==> src/rtl/risc_eunit_pipe_if.sv <==
// Issue, result and external-preload signals of the pipelined execution unit.
// The unit itself connects through the slave modport; whoever drives issue uses master.
interface risc_eunit_pipe_if #(
  parameter int DATA_W = 8,
  parameter int ADDR_W = 3
);
  logic              in_valid;
  logic              in_ready;
  logic [3:0]        opcode;
  logic [ADDR_W-1:0] opnda_addr;
  logic [ADDR_W-1:0] opndb_addr;
  logic [ADDR_W-1:0] dest_addr;
  logic              ext_we;
  logic [ADDR_W-1:0] ext_waddr;
  logic [DATA_W-1:0] ext_wdata;
  logic [DATA_W-1:0] rslt;
  logic              rslt_valid;
  logic              rslt_ready;
  logic [3:0]        flags;

  modport master (
    output in_valid, opcode, opnda_addr, opndb_addr, dest_addr,
    output ext_we, ext_waddr, ext_wdata, rslt_ready,
    input  in_ready, rslt, rslt_valid, flags
  );

  modport slave (
    input  in_valid, opcode, opnda_addr, opndb_addr, dest_addr,
    input  ext_we, ext_waddr, ext_wdata, rslt_ready,
    output in_ready, rslt, rslt_valid, flags
  );
endinterface

==> src/rtl/risc_eunit_pipe.sv <==
// Two-stage pipelined execution unit: register file, operand read with forwarding, ALU, flagged result.
// Define EUNIT_MUL_EN to turn opcode 1110 into an unsigned multiply; otherwise 1110 is a nop.
module risc_eunit_pipe #(
  parameter int DATA_W = 8,
  parameter int ADDR_W = 3
) (
  input logic               clk,
  input logic               rst,
  risc_eunit_pipe_if.slave  bus
);
  localparam int REG_N = 2 ** ADDR_W;
  localparam int MSB   = DATA_W - 1;

`ifdef EUNIT_MUL_EN
  localparam bit MUL_EN = 1'b1;
`else
  localparam bit MUL_EN = 1'b0;
`endif

  typedef enum logic [3:0] {
    OP_NOP = 4'h0, OP_ADD = 4'h1, OP_SUB = 4'h2, OP_AND = 4'h3,
    OP_OR  = 4'h4, OP_XOR = 4'h5, OP_INC = 4'h6, OP_DEC = 4'h7,
    OP_NOT = 4'h8, OP_NEG = 4'h9, OP_SHR = 4'ha, OP_SHL = 4'hb,
    OP_ROR = 4'hc, OP_ROL = 4'hd, OP_MUL = 4'he, OP_ST  = 4'hf
  } op_e;

  logic [DATA_W-1:0] regs [REG_N];

  logic              s1_valid;
  op_e               s1_op;
  logic [ADDR_W-1:0] s1_dest;
  logic [DATA_W-1:0] s1_a;
  logic [DATA_W-1:0] s1_b;
  logic              s1_writes;

  logic [DATA_W-1:0] rslt_q;
  logic [3:0]        flags_q;
  logic              rslt_valid_q;

  logic [DATA_W-1:0] alu_r;
  logic              alu_c;
  logic              alu_v;
  logic [DATA_W:0]   wide;

  logic              s2_free;
  logic              in_ready;
  logic              wb;
  logic [DATA_W-1:0] opnd_a;
  logic [DATA_W-1:0] opnd_b;

  assign s1_writes = (s1_op != OP_NOP) && ((s1_op != OP_MUL) || MUL_EN);
  assign s2_free   = !rslt_valid_q || bus.rslt_ready;
  assign in_ready  = !s1_valid || s2_free;
  assign wb        = s1_valid && s2_free && s1_writes;

  assign bus.in_ready   = in_ready;
  assign bus.rslt       = rslt_q;
  assign bus.flags      = flags_q;
  assign bus.rslt_valid = rslt_valid_q;

`ifdef EUNIT_MUL_EN
  logic [2*DATA_W-1:0] prod;
  assign prod = s1_a * s1_b;
`endif

  always_comb begin
    alu_r = '0;
    alu_c = 1'b0;
    alu_v = 1'b0;
    wide  = '0;
    case (s1_op)
      OP_ADD: begin
        wide  = {1'b0, s1_a} + {1'b0, s1_b};
        alu_r = wide[MSB:0];
        alu_c = wide[DATA_W];
        alu_v = (s1_a[MSB] == s1_b[MSB]) && (alu_r[MSB] != s1_a[MSB]);
      end
      OP_SUB: begin
        wide  = {1'b0, s1_a} - {1'b0, s1_b};
        alu_r = wide[MSB:0];
        alu_c = wide[DATA_W];
        alu_v = (s1_a[MSB] != s1_b[MSB]) && (alu_r[MSB] != s1_a[MSB]);
      end
      OP_AND: alu_r = s1_a & s1_b;
      OP_OR:  alu_r = s1_a | s1_b;
      OP_XOR: alu_r = s1_a ^ s1_b;
      OP_INC: begin
        wide  = {1'b0, s1_a} + (DATA_W+1)'(1);
        alu_r = wide[MSB:0];
        alu_c = wide[DATA_W];
        alu_v = !s1_a[MSB] && alu_r[MSB];
      end
      OP_DEC: begin
        wide  = {1'b0, s1_a} - (DATA_W+1)'(1);
        alu_r = wide[MSB:0];
        alu_c = wide[DATA_W];
        alu_v = s1_a[MSB] && !alu_r[MSB];
      end
      OP_NOT: alu_r = ~s1_a;
      // Negating the most negative value is the only overflow case.
      OP_NEG: begin
        wide  = {(DATA_W+1){1'b0}} - {1'b0, s1_a};
        alu_r = wide[MSB:0];
        alu_c = wide[DATA_W];
        alu_v = s1_a[MSB] && alu_r[MSB];
      end
      OP_SHR: begin
        alu_r = {1'b0, s1_a[MSB:1]};
        alu_c = s1_a[0];
      end
      OP_SHL: begin
        alu_r = {s1_a[MSB-1:0], 1'b0};
        alu_c = s1_a[MSB];
      end
      OP_ROR: begin
        alu_r = {s1_a[0], s1_a[MSB:1]};
        alu_c = s1_a[0];
      end
      OP_ROL: begin
        alu_r = {s1_a[MSB-1:0], s1_a[MSB]};
        alu_c = s1_a[MSB];
      end
`ifdef EUNIT_MUL_EN
      OP_MUL: begin
        alu_r = prod[MSB:0];
        alu_c = |prod[2*DATA_W-1:DATA_W];
      end
`endif
      OP_ST:  alu_r = s1_a;
      default: ;
    endcase
  end

  // The op in stage 1 has not been written back yet, so its ALU output overrides the register.
  always_comb begin
    opnd_a = regs[bus.opnda_addr];
    opnd_b = regs[bus.opndb_addr];
    if (s1_valid && s1_writes && (s1_dest == bus.opnda_addr)) opnd_a = alu_r;
    if (s1_valid && s1_writes && (s1_dest == bus.opndb_addr)) opnd_b = alu_r;
  end

  always_ff @(posedge clk) begin
    if (rst) begin
      s1_valid <= 1'b0;
      s1_op    <= OP_NOP;
      s1_dest  <= '0;
      s1_a     <= '0;
      s1_b     <= '0;
    end else if (in_ready) begin
      s1_valid <= bus.in_valid;
      if (bus.in_valid) begin
        s1_op   <= op_e'(bus.opcode);
        s1_dest <= bus.dest_addr;
        s1_a    <= opnd_a;
        s1_b    <= opnd_b;
      end
    end
  end

  always_ff @(posedge clk) begin
    if (rst) begin
      rslt_q       <= '0;
      flags_q      <= '0;
      rslt_valid_q <= 1'b0;
    end else if (wb) begin
      rslt_q       <= alu_r;
      flags_q      <= {alu_v, alu_c, alu_r[MSB], (alu_r == '0)};
      rslt_valid_q <= 1'b1;
    end else if (bus.rslt_ready) begin
      rslt_valid_q <= 1'b0;
    end
  end

  // Pipeline writeback is assigned last so it wins a same-address collision with the preload port.
  always_ff @(posedge clk) begin
    if (rst) begin
      for (int i = 0; i < REG_N; i++) regs[i] <= '0;
    end else begin
      if (bus.ext_we) regs[bus.ext_waddr] <= bus.ext_wdata;
      if (wb) regs[s1_dest] <= alu_r;
    end
  end
endmodule

==> src/flat_wrapper.sv <==
// flat-port wrapper written by rule: the top's interface ports become plain ports
module risc_eunit_pipe_flat 
#(
  parameter int DATA_W = 8,
  parameter int ADDR_W = 3
)
  (clk, rst, bus_in_valid, bus_opcode, bus_opnda_addr, bus_opndb_addr, bus_dest_addr, bus_ext_we, bus_ext_waddr, bus_ext_wdata, bus_rslt_ready, bus_in_ready, bus_rslt, bus_rslt_valid, bus_flags);
  risc_eunit_pipe_if #(.DATA_W(DATA_W), .ADDR_W(ADDR_W)) bus_i ();
  input logic clk;
  input logic rst;
  input wire logic [$bits(bus_i.in_valid)-1:0] bus_in_valid;
  input wire logic [$bits(bus_i.opcode)-1:0] bus_opcode;
  input wire logic [$bits(bus_i.opnda_addr)-1:0] bus_opnda_addr;
  input wire logic [$bits(bus_i.opndb_addr)-1:0] bus_opndb_addr;
  input wire logic [$bits(bus_i.dest_addr)-1:0] bus_dest_addr;
  input wire logic [$bits(bus_i.ext_we)-1:0] bus_ext_we;
  input wire logic [$bits(bus_i.ext_waddr)-1:0] bus_ext_waddr;
  input wire logic [$bits(bus_i.ext_wdata)-1:0] bus_ext_wdata;
  input wire logic [$bits(bus_i.rslt_ready)-1:0] bus_rslt_ready;
  output wire logic [$bits(bus_i.in_ready)-1:0] bus_in_ready;
  output wire logic [$bits(bus_i.rslt)-1:0] bus_rslt;
  output wire logic [$bits(bus_i.rslt_valid)-1:0] bus_rslt_valid;
  output wire logic [$bits(bus_i.flags)-1:0] bus_flags;
  assign bus_i.in_valid = bus_in_valid;
  assign bus_i.opcode = bus_opcode;
  assign bus_i.opnda_addr = bus_opnda_addr;
  assign bus_i.opndb_addr = bus_opndb_addr;
  assign bus_i.dest_addr = bus_dest_addr;
  assign bus_i.ext_we = bus_ext_we;
  assign bus_i.ext_waddr = bus_ext_waddr;
  assign bus_i.ext_wdata = bus_ext_wdata;
  assign bus_i.rslt_ready = bus_rslt_ready;
  assign bus_in_ready = bus_i.in_ready;
  assign bus_rslt = bus_i.rslt;
  assign bus_rslt_valid = bus_i.rslt_valid;
  assign bus_flags = bus_i.flags;
  risc_eunit_pipe #(.DATA_W(DATA_W), .ADDR_W(ADDR_W)) u_core (.clk(clk), .rst(rst), .bus(bus_i));
endmodule
==> config.mk <==
export PLATFORM = ihp-sg13g2
export DESIGN_NAME = risc_eunit_pipe_flat
export DESIGN_NICKNAME = d
export VERILOG_FILES = /design/src/rtl/risc_eunit_pipe_if.sv /design/src/rtl/risc_eunit_pipe.sv /design/src/flat_wrapper.sv
export SDC_FILE = /design/constraint.sdc
export NUM_CORES = 1
export LEC_CHECK = 0
export ABC_CLOCK_PERIOD_IN_PS = 3800
export BUFFER_PORTS_ARGS = -buffer_cell sg13g2_buf_2
export CORE_MARGIN = 24
export CORE_UTILIZATION = 34
export CTS_CLUSTER_SIZE = 7
export DETAILED_ROUTE_END_ITERATION = 8
export PLACE_DENSITY_LB_ADDON = 0.15
export SLEW_MARGIN = 20
export SYNTH_ARGS = -nofsm -noshare
export SYNTH_HDL_FRONTEND = slang
export SYNTH_SLANG_ARGS = --single-unit
==> constraint.sdc <==
create_clock -name clk -period 3.8 [get_ports clk]
set_input_delay 0.95 -clock clk [delete_from_list [all_inputs] [get_ports clk]]
set_output_delay 0.95 -clock clk [all_outputs]
set_load 0.1 [all_outputs]
=== Word-level counts from Yosys, hierarchy flattened ===
Memories as Yosys holds them, arrays and structs flattened. A register that Yosys moved wholly into a read port is not among the register bits.
Index checks and enable logic that the tools add are counted.

* $add $sub $neg: 5
* Eq/ne operators: 19
* Mux-type cells: 19
* Bitwise gates (word level): 4
* Reduce and logical (&&, ||, !) cells: 22

{| class="wikitable"
|+ Operators by type and width
! operator !! number
|-
| 8-bit case mux with 14 select lines || 1
|-
| 4-bit == test (second input constant) || 7
|-
| 4-bit by 3-bit == test with 1-bit output (second input constant) || 4
|-
| 8-bit 2-to-1 mux || 2
|-
| 8-bit OR reduction || 2
|-
| 1-bit 2-to-1 mux || 12
|-
| 8-bit by 1-bit adder with 9-bit output (second input constant) || 1
|-
| 8-bit by 8-bit adder with 9-bit output || 1
|-
| 1-bit by 8-bit subtractor with 9-bit output (first input constant) || 1
|-
| 8-bit by 1-bit subtractor with 9-bit output (second input constant) || 1
|-
| 8-bit by 8-bit subtractor with 9-bit output || 1
|-
| 8-bit bitwise AND || 1
|-
| 4-bit by 2-bit == test with 1-bit output (second input constant) || 2
|-
| 1-bit logical AND || 8
|-
| 8-bit logical NOT || 1
|-
| 8-bit NOT || 1
|-
| 8-bit OR || 1
|-
| 8-bit bitwise XOR || 1
|-
| 1-bit case mux with 7 select lines || 1
|-
| 3-bit 2-to-1 mux || 2
|-
| 1-bit case mux with 5 select lines || 1
|-
| 4-bit by 1-bit == test with 1-bit output (second input constant) || 1
|-
| 1-bit logical NOT || 4
|-
| 4-bit inequality test (second input constant) || 1
|-
| 7 further kinds || 11
|}

* Register bits after elaboration: 21
* RAM bits: 64
* Bits of input ports: 29
* Output and inout bits: 14
* Memories: 1

{| class="wikitable"
|+ Memories
! memory !! words !! bits a word !! rd ports !! clocked after memory_dff !! wr ports !! line !! source
|-
| u_core.regs || 8 || 8 || 2 || 2 || 8 || risc_eunit_pipe.sv:27 || <nowiki>logic [DATA_W-1:0] regs [REG_N];</nowiki>
|}

=== Longest topological paths before layout ===
* Depth in word-level cells: 9
* Depth in mapped cells: 13

=== Worst setup path after synthesis ===
Ideal clock, no wire load.

* Path type: input to output
* From: input port bus_rslt_ready
* To: output port bus_in_ready
* Data arrival time: 1.531 ns
* Data required time: 2.850 ns
* Slack: 1.319 ns
* Stages on the path: 2
* Cells stage by stage: nor2b_1 nand2_1

* Cells in the longest elaborated chain, start to end: 2

{| class="wikitable"
|+ Ends and longest elaborated chain
! element !! line !! source
|-
| start, declared || flat_wrapper.sv:19 || <nowiki>input wire logic [$bits(bus_i.rslt_ready)-1:0] bus_rslt_ready;</nowiki>
|-
| 1-bit logical OR || risc_eunit_pipe.sv:52 || <nowiki>assign s2_free = !rslt_valid_q || bus.rslt_ready;</nowiki>
|-
| 1-bit logical OR || risc_eunit_pipe.sv:53 || <nowiki>assign in_ready = !s1_valid || s2_free;</nowiki>
|-
| end, declared || flat_wrapper.sv:20 || <nowiki>output wire logic [$bits(bus_i.in_ready)-1:0] bus_in_ready;</nowiki>
|}

No other way between the ends.

==> flow_summary.json <==
{
  "status": "finished with violations",
  "violations": "max-fanout violations",
  "num_antenna_cells": 0,
  "root_buffer": "buf_8",
  "drive_gt1_share_pct": 6.08,
  "fin_crit_ps": 2490,
  "cts_hold_buf": 0,
  "place_hpwl_um": 29500,
  "seq_area_frac_synth_pct": 32.4,
  "clk_latency_ps": 300,
  "avgSynthCellArea_um2": 13.8,
  "vias": 7976,
  "min-delay-path-class": "reg2reg",
  "crit_type": "reg2reg",
  "grt_max_degree": 17,
  "worstMarginPinSlew_ps": 660,
  "fp.dieH_um": 259,
  "clockBufferDepth": 2,
  "relSlewSlack_pct": 73.7,
  "cts_tree": "built",
  "grt_pass1_wl_um": 57000,
  "io_pins": 43,
  "irDropWorstVdd_mv": 4.07,
  "fin_crit_sh_pct": 65.6,
  "synth_top_area_share_pct": 32.4,
  "wl_per_cell_um": 28.9,
  "p_per_area_nw_per_um2": 166,
  "synthCells": 1097,
  "htreeDepth": 4,
  "antenna_found_initial": 0,
  "ys_types": 40,
  "cellLeakagePower_nw": 1730,
  "avgViaCountPerCell": 6.30,
  "cts_setup_buffers": 0,
  "crit_arrival_ps": 2680,
  "drt_iter0_markers": 433,
  "place_congestion": 0.471,
  "routed_wl_um": 36700,
  "metal3_length_um": 15700,
  "antenna_left": 0,
  "metal4_length_um": 970,
  "yosys_register_bits": 100,
  "path_max_fanout": 7,
  "drv_cap": 0,
  "nets": 1286,
  "metal2Wirelength_um": 20000,
  "rows": 55,
  "fp.dieArea_um2": 67000,
  "finalSetupTns_ps": 0,
  "synth_common_cells": "137 x nand2_1, 124 x o21ai_1, 119 x a21oi_1",
  "taps": 0,
  "clk_pin_slew_ps": 30,
  "die_w_um": 259,
  "slew_viol_final": 0,
  "syn_to_final_growth_pct": 10.7,
  "power_mw": 2.78,
  "ys_warn_count": 1,
  "drc": 0,
  "hold_viol_final": 0,
  "crit_path_start_kind": "register",
  "cts.sinks": 100,
  "overflow": 0,
  "grt_util_all_layers_pct": 7.47,
  "port_buffers": 42,
  "synth.area.top_cells": "dfrbpq_1 32%, mux4_1 8.3%, o21ai_1 7.4%, a21oi_1 7.1%, nand2_1 6.6%",
  "synthFlopType": "dfrbpq_1",
  "firstDrtPassIters": 4,
  "required_ps": 3980,
  "grt_pass1_vias": 8092,
  "finalClockSkew_ps": 4.68,
  "rsz0062_at_grt": "no",
  "post-synth-top-count-cell": "nand2_1",
  "initial_utilization_pct": 34.5,
  "syn-cell-area_um2": 15100,
  "crit_path_end_kind": "register",
  "cts_buffers": 17,
  "postCtsResizedCells": 0,
  "nFillCells": 2912,
  "max_freq_mhz": 401,
  "synth_area_leader_cell": "dfrbpq_1",
  "finalSetupViolations": 0,
  "design.core.area_um2": 43800,
  "drv_fanout": 1
}
## worst paths after layout
kind | depth (start not counted) | to | from | slack, ps
min reg2reg | 2 | u_core.bus.flags[3] | u_core.bus.flags[3] | 310
max reg2reg | 11 | u_core.s1_b[4] | u_core.s1_op[1] | 1310
max | 11 | u_core.s1_b[4] | u_core.s1_op[1] | 1310
min | 2 | u_core.bus.flags[3] | u_core.bus.flags[3] | 310
## worst max-delay path, cell delays in order, from the launching register on
cell,delay [ps]
dfrbpq_1,240
buf_1,170
inv_1,170
nand2_1,80
a21oi_1,130
nor3_1,300
nand2b_1,170
nor4_1,550
buf_1,280
mux2_1,200
nand2_1,40
a21oi_1,60
## logic make-up after synthesis
group | count (synthesis) | share of synthesized area (%)
simple gates | 423 | 24.7
compound gates | 285 | 18.2
buf+inv | 203 | 10.7
flops | 100 | 32.4
mux | 62 | 11.8
xor+xnor | 23 | 2.21
other cells | 1 | 0.0480
## area by class of cell
| class | instances | area, um2 | share of cell area [%] |
|---|---|---|---|
| Multi-Input combinational cell | 793 | 8590 | 51.4 |
| Sequential cell | 100 | 4900 | 29.3 |
| Timing Repair Buffer | 159 | 1230 | 7.35 |
| Clock buffer | 17 | 749 | 4.48 |
| Tie cell | 100 | 726 | 4.34 |
| Inverter | 86 | 470 | 2.81 |
| Clock inverter | 12 | 65.3 | 0.390 |
## routing by layer
| metal | GRT usage (%) | vias up | share of wire (%) |
|---|---|---|---|
| Metal5 | 0 | - | 0 |
| Metal4 | 0 | 0 | 2.6 |
| Metal3 | 11.5 | 144 | 43 |
| Metal2 | 19.2 | 3692 | 55 |
| Metal1 | - | 4140 | - |
## sequential cells by signal (all words and copies together), names as in the netlist
name	cells
u_core.s1_a	8
u_core.regs	64
u_core.s1_dest	3
u_core.bus.rslt_valid	1
u_core.s1_b	8
u_core.bus.rslt	7
u_core.s1_valid	1
u_core.bus.flags	4
u_core.s1_op	4
## cell usage in the layout, fill, tap and decap left out, types with 9 or more instances in the layout
| cell | netlist | routed |
|---|---|---|
| a21oi_1 | 119 | 119 |
| a221oi_1 | 18 | 18 |
| a22oi_1 | 15 | 15 |
| and2_1 | 9 | 9 |
| buf_1 | 75 | 117 |
| buf_16 | 2 | 16 |
| buf_2 | 24 | 42 |
| dfrbpq_1 | 100 | 100 |
| inv_1 | 85 | 97 |
| mux2_1 | 29 | 29 |
| mux4_1 | 33 | 33 |
| nand2_1 | 137 | 137 |
| nand2b_1 | 27 | 27 |
| nand3_1 | 28 | 28 |
| nand4_1 | 9 | 9 |
| nor2_1 | 55 | 55 |
| nor2b_1 | 11 | 11 |
| nor3_1 | 91 | 91 |
| nor4_1 | 9 | 9 |
| o21ai_1 | 124 | 124 |
| or2_1 | 12 | 12 |
| tiehi | 1 | 100 |
| xnor2_1 | 11 | 11 |
| xor2_1 | 12 | 12 |
## power breakdown
| group | total, mW | switching, mW | internal (mW) |
|---|---|---|---|
| clock network | 0.984 | 0.342 | 0.640 |
| registers | 1.48 | 0.0202 | 1.46 |
| logic | 0.312 | 0.192 | 0.120 |
| total | 2.78 | 0.554 | 2.22 |
## per-stage QoR
stage	cell area, um2	hold WS [ps]	util, %	instances	setup slack [ps]
finish	16700	307	38.2	1267	1310
global route	16700	338	38.2	1267	1060
CTS	16700	315	38.2	1267	1290
detailed placement	15900	305	36.3	1238	1040
global placement	15900	299	36.3	1238	1080
floorplan	15800	326	-	1196	1320
Power figures use the tool's default switching activity.
